[config.mk]
export PLATFORM = asap7
export DESIGN_NAME = gc_ramp_ctrl
export DESIGN_NICKNAME = d
export VERILOG_FILES = /design/src/rtl/gc_ramp_ctrl.sv
export SDC_FILE = /design/constraint.sdc
export NUM_CORES = 1
export LEC_CHECK = 0
export BUFFER_PORTS_ARGS = -buffer_cell BUFx2_ASAP7_75t_R
export CORE_MARGIN = 1
export CORE_UTILIZATION = 30
export CORNER = TC
export DETAILED_ROUTE_END_ITERATION = 8
export PLACE_DENSITY = 0.57
export SYNTH_ARGS = -nofsm -noshare
export SYNTH_HDL_FRONTEND = slang
export SYNTH_SLANG_ARGS = --single-unit
export TNS_END_PERCENT = 20
[constraint.sdc]
# times in ps, capacitances in fF
create_clock -name clk -period 1190 [get_ports clk]
set_clock_uncertainty 15 [all_clocks]
set_input_delay 178.5 -clock clk [delete_from_list [all_inputs] [get_ports clk]]
set_output_delay 178.5 -clock clk [all_outputs]
set_load 1 [all_outputs]
[src/rtl/gc_ramp_ctrl.sv]
// Ramp sequencer driving an 8-bit load/inc/dec counter with Gray-coded output.
// Optional shortest-path wrap-around ramping is enabled by defining GC_RAMP_WRAP_EN.
module gc_ramp_ctrl #(
  parameter int unsigned DIV_W = 16
) (
  input  logic             clk,
  input  logic             rstn,
  input  logic             start,
  input  logic             abort,
  input  logic [7:0]       start_val,
  input  logic [7:0]       target,
  input  logic [DIV_W-1:0] step_div,
  output logic [7:0]       value,
  output logic [7:0]       value_gc,
  output logic             dir,
  output logic             busy,
  output logic             done
);

  typedef enum logic [1:0] {StIdle, StLoad, StRamp, StDone} state_e;
  typedef enum logic [1:0] {CntLoad, CntInc, CntDec} cnt_op_e;

  localparam logic [DIV_W-1:0] DivOne = DIV_W'(1);

  state_e           state_q, state_d;
  cnt_op_e          cnt_op;
  logic [7:0]       cnt_q, cnt_d, cnt_ld;
  logic [7:0]       sv_q, tgt_q;
  logic [DIV_W-1:0] div_q;
  logic [DIV_W-1:0] presc_q, presc_d, presc_last;
  logic             dir_q;
  logic             cap_en;
  logic             start_dir;
  logic             tick;
  logic [7:0]       step_val;

`ifdef GC_RAMP_WRAP_EN
  logic [7:0] fwd_dist;
  // Forward modular distance; exactly half-way (128) resolves upward.
  assign fwd_dist  = target - start_val;
  assign start_dir = (fwd_dist <= 8'd128);
`else
  assign start_dir = (target > start_val);
`endif

  // A divider of zero behaves like one: the tick fires every cycle.
  assign presc_last = (div_q == '0) ? '0 : div_q - DivOne;
  assign tick       = (presc_q == presc_last);
  assign step_val   = dir_q ? cnt_q + 8'd1 : cnt_q - 8'd1;

  always_comb begin
    state_d = state_q;
    presc_d = presc_q;
    cnt_op  = CntLoad;
    cnt_ld  = cnt_q;
    cap_en  = 1'b0;
    unique case (state_q)
      StIdle: begin
        if (start && !abort) begin
          cap_en  = 1'b1;
          state_d = StLoad;
        end
      end
      StLoad: begin
        // The load completes even when aborted.
        cnt_ld  = sv_q;
        presc_d = '0;
        if (abort)               state_d = StIdle;
        else if (sv_q == tgt_q)  state_d = StDone;
        else                     state_d = StRamp;
      end
      StRamp: begin
        if (abort) begin
          state_d = StIdle;
        end else if (tick) begin
          presc_d = '0;
          cnt_op  = dir_q ? CntInc : CntDec;
          if (step_val == tgt_q) state_d = StDone;
        end else begin
          presc_d = presc_q + DivOne;
        end
      end
      StDone: state_d = StIdle;
      default: state_d = StIdle;
    endcase
  end

  // Counter: exactly one of load/increment/decrement every cycle; hold is a self-load.
  always_comb begin
    case (cnt_op)
      CntInc:  cnt_d = cnt_q + 8'd1;
      CntDec:  cnt_d = cnt_q - 8'd1;
      default: cnt_d = cnt_ld;
    endcase
  end

  always_ff @(posedge clk or negedge rstn) begin
    if (!rstn) begin
      state_q <= StIdle;
      presc_q <= '0;
      cnt_q   <= 8'h00;
      sv_q    <= 8'h00;
      tgt_q   <= 8'h00;
      div_q   <= '0;
      dir_q   <= 1'b0;
    end else begin
      state_q <= state_d;
      presc_q <= presc_d;
      cnt_q   <= cnt_d;
      if (cap_en) begin
        sv_q  <= start_val;
        tgt_q <= target;
        div_q <= step_div;
        dir_q <= start_dir;
      end
    end
  end

  assign value    = cnt_q;
  assign value_gc = cnt_q ^ (cnt_q >> 1);
  assign dir      = dir_q;
  assign busy     = (state_q == StLoad) || (state_q == StRamp);
  assign done     = (state_q == StDone);

endmodule
**Word level (Yosys, flattened, before mapping)**

Index checks and enable logic that the tools add are counted.

- Multiplexer cells: 20
- Order comparisons: 1
- Add/subtract/negate cells: 4
- Equality and inequality tests: 12
- Reduce and logical (&&, ||, !) cells: 9
- Bitwise logic cells: 1

Operators by type and width:

| kind | number |
|---|---|
| $mux W16 | 3 |
| $pmux W16 S2 | 1 |
| $mux W2 | 9 |
| $add A16 B1 Y16 const B | 1 |
| $eq A16 B16 Y1 | 1 |
| $eq A8 B8 Y1 | 2 |
| $logic_not A16 Y1 | 1 |
| $mux W8 | 2 |
| $pmux W8 S2 | 1 |
| $sub A16 B1 Y16 const B | 1 |
| $add A8 B1 Y8 const B | 1 |
| $gt A8 B8 Y1 | 1 |
| $pmux W2 S4 | 1 |
| $sub A8 B1 Y8 const B | 1 |
| $xor A8 B7 Y8 | 1 |
| $eq A2 B2 Y1 const B | 3 |
| $ne A3 B3 Y1 const B | 2 |
| $eq A2 B1 Y1 const B | 2 |
| $ne A2 B2 Y1 const B | 2 |
| $mux W1 | 3 |
| $reduce_and A3 Y1 | 1 |
| $reduce_bool A3 Y1 | 1 |
| $logic_not A2 Y1 | 1 |
| $reduce_and A2 Y1 | 1 |
| other kinds (4) | 4 |

- Input bits: 36
- Output and inout bits: 19
- Flip-flop bits (word level): 59

**Longest topological paths before layout**

Gate-level depths: netlist of the first run.

- Depth after elaboration: 8
- Mapped depth: 11
- Gate-level depth less buffers: 8

**Worst setup path after synthesis of the first run**

OpenSTA, ideal clock, no wires.

- Kind: input to register
- Start: input port abort
- End: register presc_q[15]
- Arrival time: 480.2 ps
- Setup time: 18.7 ps
- Setup slack: 676.1 ps
- Path buffers: 0
- Stages on the path: 7
- Cells stage by stage: OR3x1 > AO21x1 > OR5x1 > OR4x1 > OR5x1 > XNOR2x2 > AND2x2

- Cells in the longest elaborated chain, start to end: 2

Ends and longest elaborated chain:

| what | RTL line | text |
|---|---|---|
| start, declared | 9 | `input logic abort,` |
| $ne A2 B2 Y1 (no source line) | n/a |  |
| $reduce_and A2 Y1 (no source line) | n/a |  |
| end signal, assigned | 108 | `presc_q <= presc_d;` |
| end, declared | 30 | `logic [DIV_W-1:0] presc_q, presc_d, presc_last;` |

Every way passes these cells.
A chain may end at the register's enable or synchronous reset.

**Worst setup path after layout of the first run**

- Start: register div_q[0]
- End: register presc_q[6]

- Cells in the longest elaborated chain, start to end: 6
- Elaborated cells between the ends (all ways): 7
- Those cells by class: 1 x add/sub; 1 x eq/ne; 4 x mux; 1 x reduce/logical

Ends and longest elaborated chain:

| what | RTL line | text |
|---|---|---|
| start, declared | 29 | `logic [DIV_W-1:0] div_q;` |
| start signal, assigned | 113 | `div_q <= step_div;` |
| $sub A16 B1 Y16 / $logic_not A16 Y1 (equally long branches) | 47 | `assign presc_last = (div_q == '0) ? '0 : div_q - DivOne;` |
| $mux W16 * | 47 |  |
| $eq A16 B16 Y1 * | 48 | `assign tick = (presc_q == presc_last);` |
| $mux W16 * | 75 | `end else if (tick) begin` |
| $mux W16 * | 73 | `if (abort) begin` |
| $pmux W16 S2 * | 57 | `unique case (state_q)` |

Every way passes the cells marked *; elsewhere a longest branch is shown, timed or not. The select of a mux whose other input is x is not followed.

==> results of run 1 <==
-- synthesized netlist by cell type (3+ instances only) --
cell / instances / area (um2)
AND4x1: 14 / 1.43
OA21x2: 5 / 0.510
AO211x2: 3 / 0.700
OR4x1: 5 / 0.510
AOI211x1: 3 / 0.525
NOR2x1: 44 / 3.85
OR3x1: 15 / 1.31
AND2x2: 25 / 2.19
DFFASRHQNx1: 59 / 22.4
AOI21x1: 5 / 0.583
OA211x2: 3 / 0.350
NAND3x1: 7 / 1.12
AND3x1: 32 / 2.80
AO21x1: 46 / 4.02
XNOR2x2: 25 / 4.01
NAND2x1: 18 / 1.57
OR5x1: 3 / 0.350
NOR3x1: 3 / 0.481
AND5x1: 10 / 1.17
AO32x1: 4 / 0.467
BUFx6f: 3 / 0.437
MAJx2: 6 / 0.787
OAI21x1: 10 / 1.17
BUFx2: 22 / 1.60
AO221x1: 8 / 1.17
XOR2x2: 17 / 2.73
OR2x2: 3 / 0.262
INVx1: 47 / 2.06
-- power by group --
part | switching, uW | total [uW] | internal, uW
Combinational | 53.7 | 129 | 75.8
Clock | 22.1 | 46.5 | 24.5
Sequential | 28.2 | 92.8 | 64.6
-- cells by family after synthesis --
family                   after synthesis  share of synthesized area (%)
AO/OA/AOI/OAI                         96                           17.4
flip-flops                            59                           35.4
AND/OR/NAND/NOR                      184                           28.3
adder cells (fa/ha/maj)                6                           1.24
other                                  1                         0.0692
buffers and inverters                 75                           6.94
XOR/XNOR                              42                           10.7
-- worst paths after layout --
check / slack (ps) / end / cells past startpoint / from
worst max register to register: 647 / presc_q[6] / 8 / div_q[0]
worst min-delay path: 63 / sv_q[6] / 2 / sv_q[6]
max in group asynchronous: 967 / value[3] / 2 / rstn
worst max-delay path: 647 / presc_q[6] / 8 / div_q[0]
min in group asynchronous: 133 / div_q[12] / 2 / rstn
worst min register to register: 63 / sv_q[6] / 2 / sv_q[6]
-- cells in the final DEF (no fill, tap or decap), types with 3 or more instances in the layout --
cell type | synthesis | routed
DFFASRHQNx1 | 59 | 59
TIEHIx1 | 1 | 59
BUFx2 | 22 | 55
INVx1 | 47 | 47
AO21x1 | 46 | 46
NOR2x1 | 44 | 44
AND3x1 | 32 | 32
XNOR2x2 | 25 | 25
AND2x2 | 25 | 25
NAND2x1 | 18 | 18
XOR2x2 | 17 | 17
OR3x1 | 15 | 15
AND4x1 | 14 | 14
OAI21x1 | 10 | 10
AND5x1 | 10 | 10
BUFx4 | 0 | 9
AO221x1 | 8 | 8
NAND3x1 | 7 | 7
MAJx2 | 6 | 6
OR4x1 | 5 | 5
AOI21x1 | 5 | 5
OA21x2 | 5 | 5
AO32x1 | 4 | 4
OR5x1 | 3 | 3
AO211x2 | 3 | 3
NOR3x1 | 3 | 3
AOI211x1 | 3 | 3
OA211x2 | 3 | 3
OR2x2 | 3 | 3
-- critical path: stages, from the launching register on --
cell         delay (ps)
DFFASRHQNx1          96
AND4x2               79
AND4x2               78
AND3x1               39
OR3x1                19
AND5x1               48
AND5x2               57
NOR2x2               41
OA211x2              57
-- metal layers --
layer  up-vias  share of wire, %  routed length [um]
M7           -                 0                   0
M6           0                 0                   0
M5           0               4.3                  55
M4          51               6.5                  84
M3         192                46                 598
M2        2508                43                 552
M1        1743                 -                   -
-- metrics by stage --
stage	power, uW	hold slack [ps]
CTS	270	62.6
floorplan	202	59.6
global route	280	64.7
global placement	222	62.7
finish	269	62.6
detailed placement	224	62.6
-- cell type report --
class | instances | area share (%)
clock inverter | 3 | 0.322
tie | 59 | 3.56
tap | 106 | 4.27
multi-input combinational | 328 | 50.3
inverter | 47 | 2.84
sequential | 59 | 30.9
timing repair buffer | 56 | 5.68
clock buffer | 13 | 2.13
-- flip-flops by register name, indices dropped and copies added (netlist names) --
register / cells
value: 8
presc_q: 16
sv_q: 8
tgt_q: 8
div_q: 16
dir: 1
state_q: 2
==> run_results.csv, run 1 <==
group,metric,value,unit
placement,place_area,70.7,um2
sta,hold_viol_final,0,
global_routing,use_m3,11.1,%
clock_tree,cts_resized,0,
sta,clock.fmax,1840,MHz
synth,ys.flop_type,"DFFASRHQNx1",
floorplanning,initial_utilization,30.5,%
sta,timing.final.crit_share,45.6,%
layout,fin_util,35.0,%
placement,dp_cells,655,
setup_path,required,1230,ps
clock_tree,cts_max_path_buffers,2,
global_routing,grt-ovfl-total,0,
synth,syn_inst,463,
layout,n_antenna_cell,0,
layout,multiInputGateArea,36.5,um2
clock_tree,root_buffer,"BUFx4",
sta,setup_viol,0,
power_and_ir_drop,peakVddDrop,0.726,mV
layout,nNetsFinal,596,
floorplanning,std_cell_rows,53,
clock_tree,clock_sinks,59,
global_routing,grt_max_degree,67,
clock_tree,cts_buffers,9,
drt,drtIter0Drc,101,
placement,post-dp-hpwl,996,um
floorplanning,io-pin-count,55,
power_and_ir_drop,cellLeakagePower,0.0471,uW
synth,syn_area_per_cell,0.137,um2
hold_path,hold_path_class,"reg -> reg",
placement,dp_worst_setup_slack,642,ps
clock_tree,worstSkewPairLatency,62,ps
sta,worst_pin_slew,230,ps
setup_path,arrival,583,ps
floorplanning,die_w,16.5,um
layout,stdcell_count,671,
clock_tree,ctsHoldBuffers,0,
synth,netlist_area,63.2,um2
run,cap_viol_max_count,0,
drt,wire_per_inst,1.92,um
clock_tree,clk_pin_slew,21,ps
drt,drt-total-wl,1290,um
drt,vias,4494,
layout,final_area,72.4,um2
synth,ys_seq_elements,59,
clock_tree,tritoncts,"built",
sta,fin_tns_setup,0,ps
layout,nFillCells,991,
global_routing,use_m4,1.23,%
setup_path,start_kind,"register",
sta,rsz0062_at_grt,"no",
drt,drtPass1Iterations,3,
drt,viasPerCell,6.70,
global_routing,busiest_layer,"M2",
placement,io_buffers,54,
floorplanning,die-area,273,um2
sta,fin_ws,647,ps
setup_path,cp_max_fo,22,
global_routing,grt_pass1_vias,4250,
sta,drv_slew,0,
setup_path,setup.worst_path.end_class,"register",
clock_tree,cts.htree.levels,3,
sta,fin_crit,543,ps
global_routing,grt_pass1_wl,2060,um
layout,drive_above_1_share,29.9,%
power_and_ir_drop,powerDensity,3710,nW/um2
layout,seq_area,22.4,um2
synth,seq_area_frac_synth,35.4,%
global_routing,grt_usage,5.95,%
placement,place.gp.congestion,0.547,
floorplanning,core,207,um2
global_routing,grtUsagem2,14.5,%
sta,max-slew-margin-rel,28.2,%
floorplanning,die_h,16.5,um
clock_tree,cts_setup_buffers,0,
setup_path,criticalPathCategory,"reg -> reg",
run_status,outcome,"completed",
drt,ant_nets,0,
synth,yosysUniqueCellTypes,41,
synth,ys_async_sr_fraction,100,%
drt,remaining_drc_errors,0,
synth,yosysWarnings,1,
layout,areaGrowthSynthToFinish,14.5,%
(Power assumes the default switching activity.)
==> run 2: changes to the inputs <==
--- a/config.mk
+++ b/config.mk
@@ -5,6 +5,7 @@
 export SDC_FILE = /design/constraint.sdc
 export NUM_CORES = 1
 export LEC_CHECK = 0
+export ABC_AREA = 1
 export BUFFER_PORTS_ARGS = -buffer_cell BUFx2_ASAP7_75t_R
 export CORE_MARGIN = 1
 export CORE_UTILIZATION = 30
==> constraint.sdc (replaced) <==
# times in ps, capacitances in fF
create_clock -name clk -period 540 [get_ports clk]
set_clock_uncertainty 15 [all_clocks]
set_input_delay 81 -clock clk [delete_from_list [all_inputs] [get_ports clk]]
set_output_delay 81 -clock clk [all_outputs]
set_load 1 [all_outputs]
==> run 2 against run 1 <==
Effect of this change:
- first-iteration DRC count grew 6.9%
- non-clock buffer count up 2
- routed wire length increased by 4.1%
- die area up 12%
- sequential share of layout area is 3.8 points lower
- core utilization fell by 0.21 points
- register-to-register slack got worse by 590 ps
- combinational power grew to 4.7 times the previous value
- area after synthesis up 14%
- clock power rose by 140%
- setup slack got worse by 590 ps
- worst hold slack got worse by 50 ps
- critical path type unchanged
- highest routed layer unchanged
==> run_results.csv, run 2 <==
group,metric,value,unit
drt,drtIter0Drc,108,
setup_path,cp-startpoint,"div_q[0]",
run,cap_viol_max_count,0,
layout,seq_area,22.4,um2
power_and_ir_drop,cellLeakagePower,0.0525,uW
synth,yosys.area.top_type,"DFFASRHQNx1",
setup_path,start_kind,"register",
clock_tree,clk_pin_slew,21,ps
floorplanning,initial_utilization,30.3,%
global_routing,busiest_layer,"M2",
layout,nFillCells,1218,
sta,setup_viol,0,
sta,clock.fmax,2070,MHz
setup_path,path_delay_family,"simple AND/OR/NAND/NOR gates",
synth,syn_area_per_cell,0.130,um2
sta,fin_tns_setup,0,ps
sta,rsz0062_at_grt,"no",
sta,max-slew-margin-rel,56.0,%
synth,ys_top_cells_by_area,"DFFASRHQNx1 (31%), NOR2x1 (12%), XOR2x2 (9.6%)",
clock_tree,cts_setup_buffers,0,
global_routing,grt_pass1_wl,2190,um
setup_path,critPathMostFrequentCell,"NOR2x1",
clock_tree,root_buffer,"BUFx4",
clock_tree,ctsHoldBuffers,0,
setup_path,critPathMaxStageDelay,86,ps
synth,syn_inst,554,
drt,vias,4620,
power_and_ir_drop,powerDensity,12000,nW/um2
placement,post-dp-hpwl,1090,um
clock_tree,worstSkewPairLatency,62,ps
setup_path,cp_slowest_cell,"DFFASRHQNx1",
clock_tree,cts_buffers,9,
sta,fin_ws,57.2,ps
drt,ant_nets,0,
clock_tree,cts_max_path_buffers,2,
power_and_ir_drop,total_power,991,uW
drt,drt-total-wl,1340,um
drt,remaining_drc_errors,0,
setup_path,cp_max_fo,16,
setup_path,r2r_start,"div_q[0]",
floorplanning,io-pin-count,55,
global_routing,grtUsagem2,14.2,%
synth,yosysWarnings,1,
synth,yosysUniqueCellTypes,36,
layout,reg.largest.list,"div_q x16, presc_q x16",
layout,final_common_cell,"NOR2x1",
setup_path,r2r_slack,57,ps
layout,fin_util,34.8,%
layout,drive_above_1_share,27.1,%
drt,wire_per_inst,1.72,um
global_routing,grt-ovfl-total,0,
layout,multiInputGateArea,45.1,um2
floorplanning,die_w,17.5,um
setup_path,worst-path-buf-inv,1,
clock_tree,clock_sinks,59,
global_routing,grt_usage,5.65,%
setup_path,r2r_end,"presc_q[15]",
synth,yosysMostFrequentCell,"NOR2x1",
setup_path,criticalPathCategory,"reg -> reg",
synth,ys_async_sr_fraction,100,%
sta,hold_viol_final,0,
layout,layout_common_cells,"NOR2x1 (100), NAND2x1 (78), INVx1 (66)",
global_routing,grt_max_degree,67,
layout,areaGrowthSynthToFinish,14.9,%
sta,worst_pin_slew,141,ps
synth,ys_seq_elements,59,
sta,timing.final.crit_share,89.4,%
layout,n_antenna_cell,0,
sta,fin_crit,483,ps
floorplanning,core,238,um2
synth,synth_common_cells,"NOR2x1 (100), NAND2x1 (78), INVx1 (66), DFFASRHQNx1 (59), XOR2x2 (43)",
power_and_ir_drop,peakVddDrop,2.48,mV
layout,nNetsFinal,700,
setup_path,setup.worst_path.end_class,"register",
placement,dp_worst_setup_slack,56.8,ps
synth,synth_top_area_share,31.1,%
global_routing,use_m4,1.48,%
setup_path,reg2regPathDepth,13,
synth,netlist_area,71.9,um2
placement,place.gp.congestion,0.534,
synth,seq_area_frac_synth,31.1,%
global_routing,grt_pass1_vias,4433,
floorplanning,std_cell_rows,57,
sta,drv_slew,0,
global_routing,use_m3,10.0,%
setup_path,crit_chain,"NAND2x2 -> NOR2x2 -> NAND2x2 -> NOR3x2 -> NOR2x1 -> XOR2x2 -> NAND2x1 -> NOR2x1 -> NAND2x1 -> INVx2 -> AOI21x1 -> NOR2x2 -> NOR2x1",
clock_tree,cts_resized,0,
setup_path,arrival,509,ps
placement,io_buffers,54,
floorplanning,die_h,17.5,um
synth,ys.flop_type,"DFFASRHQNx1",
clock_tree,cts.htree.levels,3,
clock_tree,tritoncts,"built",
drt,drtPass1Iterations,4,
setup_path,required,567,ps
run_status,outcome,"completed",
hold_path,hold_path_class,"in -> async",
drt,viasPerCell,5.90,
floorplanning,die-area,306,um2
## run 2: changes by cell type after synthesis, sizes merged, moves of 15 or more
cell	previous run	this run
NAND2	18	86
AND3	33	11
NOR2	45	114
INV	47	67
AND4	16	1
XOR2	17	44
## run 2: layer usage
layer / up-vias / wire length [um]
M7: - / 0
M6: 0 / 0
M5: 0 / 51
M4: 48 / 77
M3: 139 / 597
M2: 2536 / 616
M1: 1897 / -
## run 2: logic make-up after synthesis
family / Yosys count / synth area share (%)
XOR/XNOR: 55 / 12.3
flip-flops: 59 / 31.1
buffers and inverters: 84 / 6.10
AND/OR/NAND/NOR: 254 / 34.9
other: 1 / 0.0608
AO/OA/AOI/OAI: 101 / 15.5
## run 2: area by class of cell
class / instances / area share [%]
Inverter: 67 / 3.56
Sequential cell: 59 / 27.1
Tie cell: 59 / 3.12
Clock inverter: 2 / 0.176
Clock buffer: 14 / 2.19
Tap cell: 114 / 4.02
Multi-Input combinational cell: 410 / 54.6
Timing Repair Buffer: 58 / 5.26
## run 2: power by group
| group | switching (uW) | total [uW] | internal (uW) |
|---|---|---|---|
| Combinational | 323 | 612 | 288 |
| Sequential | 84.3 | 267 | 183 |
| Clock | 48.3 | 112 | 63.9 |
## run 2: worst max path at each step
stage          cells after the start           to  slack [ps]
3_5_place_dp                      13  presc_q[15]          57
6_report                          13  presc_q[15]          57
3_3_place_gp                      13  presc_q[15]          63
4_1_cts                           13  presc_q[15]          58
5_1_grt                           13  presc_q[15]          32
2_1_floorplan                     14  presc_q[10]          59
## run 2: through the flow
stage	instances	hold slack (ps)	area [um2]
floorplan	612	44.8	74.4
global placement	767	63.2	80.7
detailed placement	767	63.5	80.7
CTS	783	12.8	82.6
global route	783	9.92	82.6
finish	783	12.9	82.6
==> run 3: changes to the inputs <==
==> constraint.sdc (replaced) <==
# times in ps, capacitances in fF
create_clock -name clk -period 570 [get_ports clk]
set_clock_uncertainty 15 [all_clocks]
set_input_delay 85.5 -clock clk [delete_from_list [all_inputs] [get_ports clk]]
set_output_delay 85.5 -clock clk [all_outputs]
set_load 1 [all_outputs]
==> run 3 against run 2 <==
Effect of this change:
- routed wire length about the same
- non-clock buffer count unchanged
- flip-flop and latch count unchanged
- final cell count unchanged
- total power down 7.1%
- highest routed layer unchanged
==> run_results.csv, run 3 (synthesis gave the netlist of run 2 again) <==
group,metric,value,unit
global_routing,grt_pass1_vias,4465,
setup_path,start_kind,"register",
global_routing,grt_max_degree,49,
sta,worst_pin_slew,174,ps
floorplanning,std_cell_rows,57,
clock_tree,cts_max_path_buffers,2,
drt,drtIter0Drc,50,
clock_tree,ctsHoldBuffers,0,
clock_tree,clock_sinks,59,
drt,vias,4626,
layout,stdcell_count,783,
setup_path,criticalPathCategory,"reg -> reg",
setup_path,r2r_slack,88,ps
floorplanning,die-area,306,um2
sta,setup_viol,0,
layout,drive_above_1_share,27.1,%
global_routing,grt_usage,5.67,%
drt,drt-total-wl,1340,um
setup_path,reg2regPathDepth,13,
clock_tree,cts_buffers,9,
drt,remaining_drc_errors,0,
setup_path,setup.worst_path.end_class,"register",
hold_path,hold_path_class,"in -> reg",
sta,clock.fmax,2070,MHz
floorplanning,die_w,17.5,um
run_status,outcome,"completed",
floorplanning,io-pin-count,55,
setup_path,crit_chain,"NAND2x2 -> NOR2x1 -> NAND2x2 -> NOR3x2 -> NOR2x1 -> XOR2x2 -> NAND2x1 -> NOR2x1 -> NAND2x1 -> INVx2 -> AOI21x1 -> NOR2x2 -> NOR2x1",
drt,wire_per_inst,1.71,um
layout,final_common_cell,"NOR2x1",
setup_path,path_delay_family,"simple AND/OR/NAND/NOR gates",
sta,drv_slew,0,
layout,nFillCells,1220,
setup_path,cp_slowest_cell,"DFFASRHQNx1",
layout,n_antenna_cell,0,
clock_tree,cts_setup_buffers,0,
placement,io_buffers,54,
setup_path,critPathMaxStageDelay,85,ps
clock_tree,cts_resized,0,
layout,layout_common_cells,"NOR2x1 (100), NAND2x1 (78), INVx1 (66)",
floorplanning,die_h,17.5,um
setup_path,cp.depth,13,
drt,viasPerCell,5.91,
sta,rsz0062_at_grt,"no",
setup_path,critPathCapture,"presc_q[15]",
clock_tree,tritoncts,"built",
run,cap_viol_max_count,0,
clock_tree,cts.htree.levels,3,
setup_path,arrival,511,ps
layout,nNetsFinal,700,
placement,dp_cells,767,
sta,fin_crit,482,ps
sta,hold_viol_final,0,
setup_path,r2r_end,"presc_q[15]",
setup_path,worst-path-buf-inv,1,
power_and_ir_drop,powerDensity,11200,nW/um2
layout,reg.largest.list,"div_q x16, presc_q x16",
clock_tree,clk_pin_slew,23,ps
placement,post-dp-hpwl,1100,um
setup_path,critPathMostFrequentCell,"NOR2x1",
power_and_ir_drop,cellLeakagePower,0.0518,uW
sta,fin_tns_setup,0,ps
setup_path,cp_max_fo,16,
floorplanning,core,238,um2
clock_tree,worstSkewPairLatency,64,ps
drt,drtPass1Iterations,4,
placement,place.gp.congestion,0.525,
setup_path,required,599,ps
setup_path,cp-startpoint,"div_q[4]",
sta,max-slew-margin-rel,45.8,%
setup_path,r2r_start,"div_q[4]",
sta,timing.final.crit_share,84.6,%
floorplanning,initial_utilization,30.3,%
global_routing,grt-ovfl-total,0,
layout,areaGrowthSynthToFinish,14.4,%
power_and_ir_drop,peakVddDrop,2.06,mV
drt,ant_nets,0,
clock_tree,root_buffer,"BUFx4",
global_routing,grt_pass1_wl,2210,um
[run 3: how the worst min path moves through the flow]
stage                 startpoint        end  depth (start not counted)
finish              step_div[14]  div_q[14]                          2
global route         step_div[5]   div_q[5]                          2
detailed placement       sv_q[4]    sv_q[4]                          2
floorplan                   rstn        dir                          0
CTS                 step_div[14]  div_q[14]                          2
global placement         sv_q[4]    sv_q[4]                          2
[run 3: per-layer routing]
layer  up-vias  routed length, um  part of all wire [%]  global-route usage (%)
M3         135                616                    46                    10.5
M1        1898                  -                     -                       -
M2        2547                615                    46                    14.0
M6           0                  0                     0                       0
M5           0                 36                   2.7                    1.65
M7           -                  0                     0                       0
M4          46                 73                   5.4                    1.67
[run 3: per-stage QoR]
step	hold WS, ps	cell area, um2	total power [uW]	worst slack [ps]	utilization (%)
2_1_floorplan	49.3	74.4	770	89.1	-
3_3_place_gp	62.4	80.7	839	93.1	33.9
3_5_place_dp	64.7	80.7	841	88.3	33.9
4_1_cts	21.0	82.2	929	87.5	34.6
5_1_grt	18.6	82.2	966	63.8	34.6
6_report	24.0	82.2	920	87.9	34.6
[run 3: layout make-up]
type,instances,area (um2),area share (%)
clock buffers,9,0.919,1.12
clock inverters,7,0.642,0.780
inverters,67,2.95,3.58
multi-input cells,410,45.1,54.9
flip-flops and latches,59,22.4,27.2
well taps,114,3.32,4.04
tie cells,59,2.58,3.14
repair buffers,58,4.34,5.28
[run 3: report_power, final]
group | internal [uW] | leakage, uW | total, uW | switching (uW)
logic | 273 | 0.0403 | 579 | 306
registers | 173 | 0.00963 | 252 | 79.0
clock network | 34.8 | 0.00184 | 89.3 | 54.6
